===== src/rtl/psram_pkg.sv =====
// PSRAM arbiter shared definitions.
// FSM encoding, size codes, default widths, wrap helper.
package psram_pkg;

    typedef enum logic [1:0] {
        IDLE  = 2'd0,
        ISSUE = 2'd1,
        WAIT  = 2'd2,
        RESP  = 2'd3
    } state_t;

    localparam logic [2:0] SIZE_1B = 3'b000;
    localparam logic [2:0] SIZE_2B = 3'b001;
    localparam logic [2:0] SIZE_4B = 3'b010;

    localparam int DEF_ADDR_W = 24;
    localparam int DEF_DATA_W = 32;

    function automatic int unsigned wrap_inc(
        input int unsigned i,
        input int unsigned n
    );
        return (i + 1 >= n) ? 0 : i + 1;
    endfunction

endpackage


===== src/rtl/psram_arbiter_rr_select.sv =====
// Round-robin requester picker.
// Searches upward from ptr, wrapping to 0.
module rr_select
    import psram_pkg::*;
#(
    parameter int NUM_REQ = 3,
    parameter int IDX_W   = 2
) (
    input  logic [NUM_REQ-1:0] req,
    input  logic [IDX_W-1:0]   ptr,
    output logic [NUM_REQ-1:0] grant,
    output logic [IDX_W-1:0]   idx
);

    logic        found;
    int unsigned cand;

    // first requesting slot at or above ptr wins
    always_comb begin
        grant = '0;
        idx   = '0;
        found = 1'b0;
        cand  = 32'(ptr);
        for (int i = 0; i < NUM_REQ; i++) begin
            if (!found && req[cand]) begin
                found       = 1'b1;
                grant[cand] = 1'b1;
                idx         = IDX_W'(cand);
            end
            cand = wrap_inc(cand, NUM_REQ);
        end
    end

endmodule


===== src/rtl/psram_arbiter.sv =====
// Round-robin arbiter of NUM_REQ masters onto one PSRAM controller.
// Define PSRAM_ARB_TIMEOUT_EN to enable the WAIT-state watchdog.
module psram_arbiter
    import psram_pkg::*;
#(
    parameter int NUM_REQ     = 3,
    parameter int ADDR_W      = DEF_ADDR_W,
    parameter int DATA_W      = DEF_DATA_W,
    parameter int TIMEOUT_CYC = 1024
) (
    input  logic                      clk,
    input  logic                      rst,
    input  logic [NUM_REQ-1:0]        req,
    input  logic [NUM_REQ-1:0]        req_rd_wr,
    input  logic [NUM_REQ*ADDR_W-1:0] req_addr,
    input  logic [NUM_REQ*3-1:0]      req_size,
    input  logic [NUM_REQ*DATA_W-1:0] req_wdata,
    output logic [NUM_REQ-1:0]        gnt,
    output logic [NUM_REQ-1:0]        rsp_done,
    output logic [NUM_REQ-1:0]        rsp_err,
    output logic [DATA_W-1:0]         rsp_rdata,
    output logic                      mem_start,
    output logic                      mem_rd_wr,
    output logic [ADDR_W-1:0]         mem_addr,
    output logic [2:0]                mem_size,
    output logic [DATA_W-1:0]         mem_wdata,
    input  logic [DATA_W-1:0]         mem_rdata,
    input  logic                      mem_done,
    output logic                      busy
);

    localparam int IDX_W = (NUM_REQ > 1) ? $clog2(NUM_REQ) : 1;

    state_t             state;
    state_t             state_nx;
    logic [IDX_W-1:0]   ptr;
    logic [IDX_W-1:0]   cur;
    logic [IDX_W-1:0]   sel_idx;
    logic [NUM_REQ-1:0] sel_oh;
    logic [NUM_REQ-1:0] cur_oh;
    logic               take;
    logic               to_hit;

    rr_select #(
        .NUM_REQ (NUM_REQ),
        .IDX_W   (IDX_W)
    ) u_sel (
        .req   (req),
        .ptr   (ptr),
        .grant (sel_oh),
        .idx   (sel_idx)
    );

    assign take      = (state == IDLE) && (|req);
    assign cur_oh    = NUM_REQ'(1) << cur;
    assign gnt       = (take && !rst) ? sel_oh : '0;
    assign mem_start = (state == ISSUE) && !rst;
    assign busy      = (state != IDLE);

`ifdef PSRAM_ARB_TIMEOUT_EN
    localparam int CNT_W = (TIMEOUT_CYC > 2) ? $clog2(TIMEOUT_CYC) : 1;

    logic [CNT_W-1:0] wd_cnt;
    logic             err_q;

    assign to_hit = (state == WAIT) && !mem_done
                 && (wd_cnt == CNT_W'(TIMEOUT_CYC - 1));

    // watchdog count of WAIT cycles and sticky error flag for RESP
    always_ff @(posedge clk) begin
        if (rst) begin
            wd_cnt <= '0;
            err_q  <= 1'b0;
        end else begin
            if (state == ISSUE)
                wd_cnt <= '0;
            else if (state == WAIT)
                wd_cnt <= wd_cnt + 1'b1;
            if (state == ISSUE)
                err_q <= 1'b0;
            else if (to_hit)
                err_q <= 1'b1;
        end
    end

    assign rsp_done = (state == RESP && !err_q && !rst) ? cur_oh : '0;
    assign rsp_err  = (state == RESP &&  err_q && !rst) ? cur_oh : '0;
`else
    assign to_hit   = 1'b0;
    assign rsp_done = (state == RESP && !rst) ? cur_oh : '0;
    assign rsp_err  = '0;
`endif

    // next-state decode
    always_comb begin
        state_nx = state;
        unique case (state)
            IDLE:    if (take) state_nx = ISSUE;
            ISSUE:   state_nx = WAIT;
            WAIT:    if (mem_done || to_hit) state_nx = RESP;
            RESP:    state_nx = IDLE;
            default: state_nx = IDLE;
        endcase
    end

    // state, pointer, latched request fields and read-data capture
    always_ff @(posedge clk) begin
        if (rst) begin
            state     <= IDLE;
            ptr       <= '0;
            cur       <= '0;
            mem_rd_wr <= 1'b0;
            mem_addr  <= '0;
            mem_size  <= SIZE_4B;
            mem_wdata <= '0;
            rsp_rdata <= '0;
        end else begin
            state <= state_nx;
            if (take) begin
                cur       <= sel_idx;
                mem_rd_wr <= req_rd_wr[sel_idx];
                mem_addr  <= req_addr[sel_idx*ADDR_W +: ADDR_W];
                mem_size  <= req_size[sel_idx*3 +: 3];
                mem_wdata <= req_wdata[sel_idx*DATA_W +: DATA_W];
            end
            if (state == WAIT && mem_done && mem_rd_wr)
                rsp_rdata <= mem_rdata;
            if (state == RESP)
                ptr <= IDX_W'(wrap_inc(32'(cur), NUM_REQ));
        end
    end

endmodule


===== config.mk =====
export PLATFORM = asap7
export DESIGN_NAME = psram_arbiter
export DESIGN_NICKNAME = d
export VERILOG_FILES = /design/src/rtl/psram_pkg.sv /design/src/rtl/psram_arbiter_rr_select.sv /design/src/rtl/psram_arbiter.sv
export SDC_FILE = /design/constraint.sdc
export NUM_CORES = 1
export LEC_CHECK = 0
export ABC_AREA = 1
export BUFFER_PORTS_ARGS = -buffer_cell BUFx2_ASAP7_75t_R
export CAP_MARGIN = 10
export CORE_UTILIZATION = 55
export CORNER = TC
export CTS_CLUSTER_DIAMETER = 5
export CTS_CLUSTER_SIZE = 12
export DETAILED_ROUTE_END_ITERATION = 16
export PLACE_DENSITY = 0.88
export SYNTH_ARGS = -nofsm -noshare
export SYNTH_HDL_FRONTEND = slang
export SYNTH_SLANG_ARGS = --single-unit
export TNS_END_PERCENT = 1

===== constraint.sdc =====
# times in ps, capacitances in fF
create_clock -name clk -period 810 [get_ports clk]
set_clock_uncertainty 10 [all_clocks]
set_input_delay 81 -clock clk [delete_from_list [all_inputs] [get_ports clk]]
set_output_delay 81 -clock clk [all_outputs]
set_load 0.5 [all_outputs]

===== asap7_excerpts/config.mk =====
# Some lines of asap7/config.mk
# The design's config.mk overrides what is set with ?=.
export DONT_USE_CELLS          = *x1p*_ASAP7* *xp*_ASAP7*
export DONT_USE_CELLS          += SDF* ICG*
export MIN_ROUTING_LAYER       ?= M2
export MIN_CLK_ROUTING_LAYER   ?= M4
export MAX_ROUTING_LAYER       ?= M7

===== asap7_excerpts/tech.lef =====
# Some lines of asap7/lef/asap7_tech_1x_201209.lef
LAYER M2
  TYPE ROUTING ;
  DIRECTION HORIZONTAL ;
  WIDTH 0.018 ;
  PITCH 0.045 0.036 ;
END M2
LAYER M3
  TYPE ROUTING ;
  DIRECTION VERTICAL ;
  PITCH 0.036 ;
  WIDTH 0.018 ;
END M3
LAYER M4
  TYPE ROUTING ;
  DIRECTION HORIZONTAL ;
  PITCH 0.048 ;
  WIDTH 0.024 ;
END M4
LAYER M5
  TYPE ROUTING ;
  DIRECTION VERTICAL ;
  PITCH 0.048 ;
  WIDTH 0.024 ;
END M5
LAYER M6
  TYPE ROUTING ;
  DIRECTION HORIZONTAL ;
  PITCH 0.064 ;
  WIDTH 0.032 ;
END M6
LAYER M7
  TYPE ROUTING ;
  DIRECTION VERTICAL ;
  PITCH 0.064 ;
  WIDTH 0.032 ;
  TYPE ROUTING ;
  DIRECTION VERTICAL ;
END M7
# Some lines of asap7/lef/asap7sc7p5t_28_R_1x_220121a.lef
SITE asap7sc7p5t
  CLASS CORE ;
  SIZE 0.054 BY 0.270 ;
END asap7sc7p5t

===== asap7_excerpts/setRC.tcl =====
# Some lines of asap7/setRC.tcl
# Resistance in kohm and capacitance in fF, per um of wire. Final timing uses extracted values instead.
set_layer_rc -layer M2 -resistance 4.62311E-02 -capacitance 1.84542E-01
set_layer_rc -layer M3 -resistance 3.63251E-02 -capacitance 1.53955E-01
set_layer_rc -layer M4 -resistance 2.03083E-02 -capacitance 1.89434E-01
set_layer_rc -layer M5 -resistance 1.93005E-02 -capacitance 1.71593E-01
set_layer_rc -layer M6 -resistance 1.18619E-02 -capacitance 1.76146E-01
set_layer_rc -layer M7 -resistance 1.25311E-02 -capacitance 1.47030E-01
set_wire_rc -signal -resistance 3.23151E-02 -capacitance 1.73323E-01
set_wire_rc -clock -resistance 5.13971E-02 -capacitance 1.44549E-01

===== asap7_excerpts/cells.lib =====
/* Excerpt of the cell library that the flow read, with its values unchanged. Cells: for some kinds
   of gate, the type with the most total area after synthesis of the first run. It also covers part
   of the worst setup path after layout of the first run. Some of that path's arcs have their delay
   table, in full. Further tables are examples, with their first few index points only. All files
   have the units and conditions of the first. Other cells, attributes and tables are omitted. */
/* asap7/lib/NLDM/asap7sc7p5t_AO_RVT_TT_nldm_211120.lib.gz */
library (asap7sc7p5t_AO_RVT_TT_nldm_211120) {
  delay_model : table_lookup;
  capacitive_load_unit (1,ff);
  leakage_power_unit : "1pW";
  time_unit : "1ps";
  voltage_unit : "1V";
  nom_temperature : 25;
  nom_voltage : 0.7;
  operating_conditions (PVT_0P7V_25C) {
    process : 1;
    temperature : 25;
    voltage : 0.7;
  }
  power_lut_template (power_template_7x7_x1) {
    variable_1 : input_transition_time;
    variable_2 : total_output_net_capacitance;
  }
  cell (AOI21x1_ASAP7_75t_R) {
    area : 0.11664;
    leakage_power () {
      value : 126.959;
    }
    pin (Y) {
      direction : output;
      function : "(!A1 * !B) + (!A2 * !B)";
      internal_power () {
        related_pin : "B";
        when : "(!A1 * !A2)";
        rise_power (power_template_7x7_x1) {
          index_1 ("5, 10, 20");
          index_2 ("0.36, 0.72, 1.44");
          values ( \
            "0.253657, 0.257604, 0.26242", \
            "0.247912, 0.252821, 0.257262", \
            "0.24765, 0.247589, 0.24913" \
          );
        }
      }
    }
    pin (A1) {
      direction : input;
      capacitance : 1.11252;
      rise_capacitance : 1.09883;
      fall_capacitance : 1.11252;
    }
    pin (A2) {
      direction : input;
      capacitance : 0.963289;
      rise_capacitance : 0.963289;
      fall_capacitance : 0.962465;
    }
    pin (B) {
      direction : input;
      capacitance : 1.13437;
      rise_capacitance : 1.13437;
      fall_capacitance : 1.1324;
    }
  }
}
/* asap7/lib/NLDM/asap7sc7p5t_INVBUF_RVT_TT_nldm_220122.lib.gz */
library (asap7sc7p5t_INVBUF_RVT_TT_nldm_211120) {
  lu_table_template (delay_template_7x7_x1) {
    variable_1 : input_net_transition;
    variable_2 : total_output_net_capacitance;
  }
  cell (BUFx2_ASAP7_75t_R) {
    area : 0.0729;
    pin (Y) {
      direction : output;
      function : "A";
      timing () {
        related_pin : "A";
        timing_sense : positive_unate;
        timing_type : combinational;
        cell_rise (delay_template_7x7_x1) {
          index_1 ("5, 10, 20, 40, 80, 160, 320");
          index_2 ("1.44, 2.88, 5.76, 11.52, 23.04, 46.08, 92.16");
          values ( \
            "17.1391, 20.4947, 26.5415, 38.1179, 60.9729, 106.576, 197.685", \
            "18.9382, 22.2233, 28.3809, 39.8884, 62.7182, 108.327, 199.436", \
            "22.2077, 25.515, 31.5351, 43.0399, 65.9169, 111.526, 202.637", \
            "27.6291, 31.04, 37.1229, 48.6769, 71.4952, 117.088, 208.215", \
            "34.9755, 38.488, 44.615, 56.2311, 79.1033, 124.755, 215.846", \
            "44.65, 48.4698, 54.6971, 66.3408, 89.2373, 135.164, 226.117", \
            "56.8816, 61.3067, 67.9985, 79.7046, 102.412, 148.057, 239.265" \
          );
        }
      }
    }
    pin (A) {
      direction : input;
      capacitance : 0.534279;
      rise_capacitance : 0.534279;
      fall_capacitance : 0.53423;
    }
  }
  cell (INVx1_ASAP7_75t_R) {
    area : 0.04374;
    leakage_power () {
      value : 51.1588;
    }
    pin (Y) {
      direction : output;
      function : "!A";
    }
    pin (A) {
      direction : input;
      capacitance : 0.619928;
      rise_capacitance : 0.619928;
      fall_capacitance : 0.619647;
    }
  }
}
/* asap7/lib/NLDM/asap7sc7p5t_SEQ_RVT_TT_nldm_220123.lib */
library (asap7sc7p5t_SEQ_RVT_TT_nldm_220123) {
  lu_table_template (delay_template_7x7) {
    variable_1 : input_net_transition;
    variable_2 : total_output_net_capacitance;
  }
  power_lut_template (passive_power_template_7x1) {
    variable_1 : input_transition_time;
  }
  cell (DFFHQNx1_ASAP7_75t_R) {
    area : 0.2916;
    leakage_power () {
      value : 229.737;
    }
    pin (QN) {
      direction : output;
      function : "IQN";
      timing () {
        related_pin : "CLK";
        timing_sense : non_unate;
        timing_type : rising_edge;
        cell_rise (delay_template_7x7) {
          index_1 ("5, 10, 20, 40, 80, 160, 320");
          index_2 ("0.72, 1.44, 2.88, 5.76, 11.52, 23.04, 46.08");
          values ( \
            "46.8856, 51.7585, 59.6949, 73.0025, 96.6372, 142.289, 233.065", \
            "48.6113, 53.4897, 61.4278, 74.7336, 98.3684, 144.016, 234.801", \
            "51.8696, 56.7494, 64.6866, 77.9935, 101.628, 147.28, 238.056", \
            "57.2704, 62.1524, 70.0953, 83.3979, 107.046, 152.682, 243.462", \
            "64.7174, 69.5804, 77.5282, 90.8352, 114.478, 160.117, 250.894", \
            "74.8327, 79.7006, 87.6505, 100.964, 124.6, 170.263, 261.046", \
            "88.0252, 92.9301, 100.866, 114.184, 137.832, 183.475, 274.383" \
          );
        }
      }
    }
    pin (CLK) {
      direction : input;
      capacitance : 0.474736;
      rise_capacitance : 0.474467;
      fall_capacitance : 0.474736;
      internal_power () {
        when : "(!D * !QN)";
        fall_power (passive_power_template_7x1) {
          index_1 ("5, 10, 20");
          values ( \
            "0.573837, 0.570405, 0.564506" \
          );
        }
      }
    }
    pin (D) {
      direction : input;
      capacitance : 0.558822;
      rise_capacitance : 0.558822;
      fall_capacitance : 0.555706;
    }
    ff (IQN,IQNN) {
      clocked_on : "CLK";
      next_state : "!D";
    }
  }
}
/* asap7/lib/NLDM/asap7sc7p5t_SIMPLE_RVT_TT_nldm_211120.lib.gz */
library (asap7sc7p5t_SIMPLE_RVT_TT_nldm_211120) {
  cell (NOR3x1_ASAP7_75t_R) {
    area : 0.16038;
    leakage_power () {
      value : 93.686;
    }
    pin (Y) {
      direction : output;
      function : "(!A * !B * !C)";
    }
    pin (A) {
      direction : input;
      capacitance : 1.31584;
      rise_capacitance : 1.31584;
      fall_capacitance : 1.31276;
    }
    pin (B) {
      direction : input;
      capacitance : 1.27821;
      rise_capacitance : 1.22697;
      fall_capacitance : 1.27821;
    }
    pin (C) {
      direction : input;
      capacitance : 1.2352;
      rise_capacitance : 1.17855;
      fall_capacitance : 1.2352;
    }
  }
}

# Use of the excerpt's cells after synthesis of the first run
[synth_cells_by_type]
columns = ["cell", "n", "area_um2"]
rows = [
  ["DFFHQNx1", 98, 28.577],
  ["AOI21x1", 181, 21.112],
  ["INVx1", 256, 11.197],
  ["NOR3x1", 59, 9.462],
  ["BUFx2", 34, 2.479],
  ["types not in the excerpt (25)", 289, 32.586],
  ["total", 917, 105.413],
]

# Cell delays on the worst setup path of the routed design of the first run
# With extracted wires. A load is pins plus wire; the timer also models wire resistance, so a delay can differ from the table's value at that load.
[layout_launch]
path_type = "register to output"
launch_clk_at_ps = 68.3
[layout_path_arcs]
columns = ["cell", "pins", "edge_in_out", "wire_delay_in_ps", "input_transition_ps", "load_cap_fF", "cell_delay_ps", "out_arrival_ps"]
rows = [
  ["DFFHQNx1", "CLK->QN", "rise->rise", 0.0, 34.1, 14.09, 114.6, 182.8],
  ["INVx2", "A->Y", "rise->fall", 1.6, 137.2, 7.10, 44.3, 228.8],
  ["NAND2x1", "B->Y", "fall->rise", 0.3, 54.3, 2.56, 31.9, 260.9],
  ["OAI21x1", "B->Y", "rise->fall", 0.1, 36.5, 2.22, 21.5, 282.5],
  ["NOR2x2", "B->Y", "fall->rise", 0.2, 24.9, 3.16, 17.6, 300.4],
  ["NAND2x2", "A->Y", "rise->fall", 0.3, 22.0, 2.74, 13.0, 313.7],
  ["NOR3x2", "A->Y", "fall->rise", 0.2, 24.2, 44.36, 96.0, 409.9],
  ["OA21x2", "A1->Y", "rise->rise", 7.3, 223.5, 1.39, 54.7, 471.9],
  ["BUFx2", "A->Y", "rise->rise", 0.1, 17.4, 0.84, 19.9, 491.9],
]
[layout_path_end]
t_arrival_ps = 492.0
required_time_ps = 719.0
setup_slack_ps = 227.0

==> impl_metrics.toml, run 1 <==
[sta]
final_hold_viol_count = 0
fin_crit_sh_pct = 71.97
setup_viol = 0
tightest_slew_ps = 274.4
min_period_ps = 583.0
maxSlewHeadroom_pct = 14.25
fin_ws_ps = 227.0
slew_violations = 0
setup_tns_ps = 0
rsz0062_at_grt = "false"
fmax_mhz = 1715

[flow_run]
drv_cap = 0

[setup_path]
cp-end-kind = "output pin"
max_stage_delay_ps = 115
critPathRequiredTime_ps = 719
critical_path_class = "flip-flop to output pin"
path_cells = "INVx2 > NAND2x1 > OAI21x1 > NOR2x2 > NAND2x2 > NOR3x2 > OA21x2 > BUFx2"
cp_slowest_cell = "DFFHQNx1"
cp-start-kind = "flip-flop"
critPathMaxFanout = 30
cp.arrival_ps = 492

[cts]
clockBufferDepth = 2
cts_inserted_buffers = 9
hold_buffers = 0
cts-root-buf = "BUFx4"
cts_tree = "built"
cts.clk_slew.worst_paths_ps = 39
post-cts-setup-buffer-count = 0
clk_latency_ps = 70
htree_levels = 3
cts_resized = 0
clock-sinks = 98

[routing]
routed_wl_um = 2553
via_per_inst = 6.593
post_drt_wl_per_cell_um = 1.985
ant_nets = 0
dr.first_iter.drc_count = 140
route.vias.total = 8479
drc_errors = 0
dr.pass1.iters = 4

[cells_and_area]
areaGrowthSynthToFinish_pct = 19.25
nFillCells = 940
mostFrequentLayoutCell = "BUFx2"
drive_gt1_share_pct = 33.39
final_nets = 1399
area.sequential_sq_um = 28.58
antenna_cells = 0
final_cell_mix = "BUFx2 (317), INVx1 (255), AOI21x1 (181)"
multi_input_area_sq_um = 55.93

[power_and_ir_drop]
combPwrFrac_pct = 41.0
seq_power_share_pct = 39.4
power_frac_clock_pct = 19.6
p_leak_nw = 100.8
vdd_drop_max_uv = 1259
switching_share_pct = 38.62
powerDensity_nw_per_um2 = 3654
intPower_mw = 0.2819
power_switching_mw = 0.1774

[place]
numPortBuffers = 317
place_congestion = 0.5630
place_hpwl_um = 1898
pre_cts_ws_ps = 307.7

[global_routing]
grt_pass1_vias = 8303
grt_pass1_wl_um = 3941
grt_usage_pct = 12.20
overflow = 0
grt_max_degree = 98

[die]
ios = 321
die_width_um = 15.84
dieArea_sq_um = 251.0
core-area_sq_um = 185.9
start_util_pct = 56.71
die_h_um = 15.84
rows = 50

[synth]
ys_ff_latch = 98
avgSynthCellArea_sq_um = 0.1150
syn_inst = 917
ys_seq_area_share_pct = 27.11
ys_types = 30
synth_area_sq_um = 105.4
synth.yosys.warnings = 1

[status]
status = "finished, final reports clean"

[worst_hold_path]
min_path_type = "input port to flip-flop"
flip-flops by register name (all words and copies together), names as in the netlist:
signal / count
ptr: 2
mem_wdata: 32
mem_size: 3
state: 2
cur: 2
mem_addr: 24
mem_rd_wr: 1
rsp_rdata: 32
power by group through the flow:
stage | Combinational (mW) | Clock (mW) | Sequential, mW
finish | 0.188 | 0.0899 | 0.181
global route | 0.198 | 0.0946 | 0.182
CTS | 0.189 | 0.0905 | 0.181
detailed placement | 0.188 | 0 | 0.188
global placement | 0.186 | 0 | 0.187
floorplan | 0.149 | 0 | 0.186
area by class of cell:
type | instances | area share (%)
Clock buffer | 9 | 0.7307
Clock inverter | 7 | 1.021
Inverter | 260 | 9.267
Multi-Input combinational cell | 483 | 44.49
Sequential cell | 98 | 22.73
Tap cell | 100 | 2.320
Tie cell | 3 | 0.1044
Timing Repair Buffer | 326 | 19.33
metrics by stage:
step	power [mW]	util [%]	hold slack [ps]	area, sq um	cells
after floorplan	0.3349	-	54.43	105.5	919
after global placement	0.3731	66.33	56.00	123.3	1269
after detailed placement	0.3759	66.44	56.19	123.5	1270
after CTS	0.4604	67.62	15.61	125.7	1286
after global routing	0.4752	67.62	11.29	125.7	1286
final	0.4594	67.62	14.82	125.7	1286
worst max-delay path, delay by kind of cell (launching register included):
family,cells,cell delay [ps]
AND/OR/NAND/NOR,4,159
flip-flops,1,115
AO/OA/AOI/OAI,2,76
buffers and inverters,2,64
cell usage after synthesis (all sizes together):
cell type,instances,share of area [%]
INV,260,11
AOI21,181,20
DFFHQN,98,27
BUF,75,8.8
OAI21,66,7.3
AO21,64,5.3
NOR3,60,9.3
NAND2,43,3.8
OA211,32,3.5
NOR2,12,1.2
AND3,6,0.50
NAND3,5,0.76
AND2,4,0.33
OA21,4,0.39
AND5,3,0.33
AND4,2,0.19
AO32,1,0.11
TIELO,1,0.041
final timing paths:
| path | startpoint | to | slack, ps | depth (start not counted) |
|---|---|---|---|---|
| max | ptr[1]$_SDFFE_PP0P_ | gnt[1] | 227 | 8 |
| min | req_addr[71] | mem_addr[23]$_SDFFE_PP0P_ | 15 | 3 |
| min reg2reg | mem_wdata[27]$_SDFFE_PP0P_ | mem_wdata[27]$_SDFFE_PP0P_ | 55 | 2 |
| max reg2reg | ptr[1]$_SDFFE_PP0P_ | mem_addr[9]$_SDFFE_PP0P_ | 305 | 10 |
layer usage:
metal,vias to the layer above,wire length (um),GRT usage [%]
M7,-,0,0
M3,675,1068,21.98
M2,4234,813,26.38
M6,0,0,0
M1,3408,-,-
M4,162,478,6.567
M5,0,193,5.420
logic make-up (layout without fill, tap and decap cells):
kind of cell / Yosys count / count (layout) / synth area share [%]
DFF: 98 / 98 / 27.11
other: 1 / 3 / 0.04149
and+or+nand+nor: 135 / 135 / 16.38
buffers and inverters: 335 / 602 / 19.79
AOI/OAI and AO/OA: 348 / 348 / 36.68
No activity file was read; power rests on OpenSTA's default activity.
==> run 2, diff against run 1 <==
--- a/config.mk
+++ b/config.mk
@@ -8,12 +8,12 @@
 export ABC_AREA = 1
 export BUFFER_PORTS_ARGS = -buffer_cell BUFx2_ASAP7_75t_R
 export CAP_MARGIN = 10
-export CORE_UTILIZATION = 55
+export CORE_UTILIZATION = 51
 export CORNER = TC
 export CTS_CLUSTER_DIAMETER = 5
 export CTS_CLUSTER_SIZE = 12
 export DETAILED_ROUTE_END_ITERATION = 16
-export PLACE_DENSITY = 0.88
+export PLACE_DENSITY = 0.83
 export SYNTH_ARGS = -nofsm -noshare
 export SYNTH_HDL_FRONTEND = slang
 export SYNTH_SLANG_ARGS = --single-unit
==> constraint.sdc (replaced) <==
# times in ps, capacitances in fF
create_clock -name clk -period 590 [get_ports clk]
set_clock_uncertainty 10 [all_clocks]
set_input_delay 59 -clock clk [delete_from_list [all_inputs] [get_ports clk]]
set_output_delay 59 -clock clk [all_outputs]
set_load 0.5 [all_outputs]
==> impl_metrics.toml, run 2 (synthesized netlist as in run 1, its figures left out) <==
[routing]
ant_nets = 0
dr.pass1.iters = 3
drc_errors = 0
dr.first_iter.drc_count = 139
wl_m4_um = 375
route.m3.wl_um = 1239
via_per_inst = 6.568
route.vias.total = 8893
wl_m2_um = 882
routed_wl_um = 2673
post_drt_wl_per_cell_um = 1.974

[cells_and_area]
drive_gt1_share_pct = 36.80
antenna_cells = 0
areaGrowthSynthToFinish_pct = 24.12
final_cell_mix = "BUFx2 (377), INVx1 (255), AOI21x1 (181)"
postLayoutCoreUtil_pct = 65.12
mostFrequentLayoutCell = "BUFx2"
top_regs = "mem_wdata (32), rsp_rdata (32), mem_addr (24)"
final_nets = 1463
fin_area_sq_um = 130.8

[power_and_ir_drop]
p_leak_nw = 105.3
p_total_mw = 0.6369
powerDensity_nw_per_um2 = 4868
vdd_drop_max_uv = 1765

[status]
status = "finished, final reports clean"

[setup_path]
cp_slowest_cell = "DFFHQNx1"
max_stage_delay_ps = 116
cp-end-kind = "output pin"
worst-path-buf-inv = 3
critPathRequiredTime_ps = 521
critical_path_class = "flip-flop to output pin"
path_cells = "INVx2 > NAND2x1 > NAND3x1 > NAND2x1 > OAI21x1 > BUFx3 > OA21x2 > BUFx2"
cp-start-kind = "flip-flop"
cp_common_cell = "NAND2x1"
reg2reg_setup_slack_ps = 136
crit_family = "flip-flops"
cp.arrival_ps = 446
critPathMaxFanout = 24

[place]
numPortBuffers = 317
place_hpwl_um = 1956
dpl_cell_area_sq_um = 123.9
place_congestion = 0.5471

[cts]
clockBufferDepth = 2
cts-root-buf = "BUFx4"
clock-sinks = 98
cts_inserted_buffers = 9
htree_levels = 3
cts_tree = "built"
cts.clk_slew.worst_paths_ps = 37
clk_latency_ps = 69
post-cts-setup-buffer-count = 0
cts_resized = 0
hold_buffers = 60

[global_routing]
grt_max_degree = 65
m3_usage_pct = 24.51
grt_usage_pct = 12.15
grt_pass1_vias = 8903
grt_pass1_wl_um = 4216
busiest_layer = "M2"
use_m2_pct = 25.10
overflow = 0
grt_use_m4_pct = 5.418

[sta]
tightest_slew_ps = 267.3
setup_viol = 0
maxSlewHeadroom_pct = 16.45
final_hold_viol_count = 0
slew_violations = 0
min_period_ps = 514.8
setup_tns_ps = 0
rsz0062_at_grt = "false"
fin_crit_sh_pct = 87.25
fmax_mhz = 1943

[die]
rows = 52
start_util_pct = 52.47
dieArea_sq_um = 268.2
ios = 321
core-area_sq_um = 200.9
die_width_um = 16.38
die_h_um = 16.38

[worst_hold_path]
min_path_type = "input port to flip-flop"

[flow_run]
drv_cap = 0
run 2: changes by cell type in the layout (fill, tap and decap cells not counted), sizes merged:
cell,delta
CKINVDC,+2
INV,-2
BUF,+64
run 2: through the flow:
step | hold slack [ps] | setup WS (ps) | instances
floorplan | 54.43 | 287.3 | 919
global placement | 55.82 | 157.7 | 1278
detailed placement | 56.28 | 148.8 | 1278
CTS | 9.092 | 74.16 | 1354
global route | 8.307 | 52.03 | 1354
finish | 10.95 | 75.22 | 1354
run 2: power by group:
group	switching, mW	internal, mW	leakage (nW)
combinational	0.148	0.115	81.0
clock	0.0862	0.0384	2.32
sequential	0.0138	0.235	22.0
run 2: worst reg2reg max path, stage by stage (launching register included):
cell and delay [ps]:
DFFHQNx1 116, INVx2 44, NAND2x1 34, OAI21x1 22
NOR2x2 18, NAND2x2 13, NOR3x2 61, BUFx6f 52
NOR3x1 44, OAI21x1 22, AOI21x1 13
run 2: final cells by class:
type,count,area (sq um)
Tie cell,3,0.1312
Inverter,260,11.65
Fill cell,1038,70.07
Multi-Input combinational cell,483,55.93
Clock inverter,7,1.691
Timing Repair Buffer,390,28.91
Tap cell,104,3.033
Clock buffer,9,0.9185
Sequential cell,98,28.58
run 2: worst paths after layout:
kind	cells after the start	endpoint	startpoint
max	8	gnt[1]	ptr[1]$_SDFFE_PP0P_
min	5	mem_wdata[31]$_SDFFE_PP0P_	req_wdata[63]
max reg2reg	10	mem_addr[8]$_SDFFE_PP0P_	ptr[1]$_SDFFE_PP0P_
min reg2reg	2	mem_wdata[8]$_SDFFE_PP0P_	mem_wdata[8]$_SDFFE_PP0P_
run 2: per-layer routing:
layer  part of all wire, %  vias up
M7                       0        -
M4                      14      185
M6                       0        0
M5                     6.5        0
M3                      46      654
M2                      33     4518
M1                       -     3536
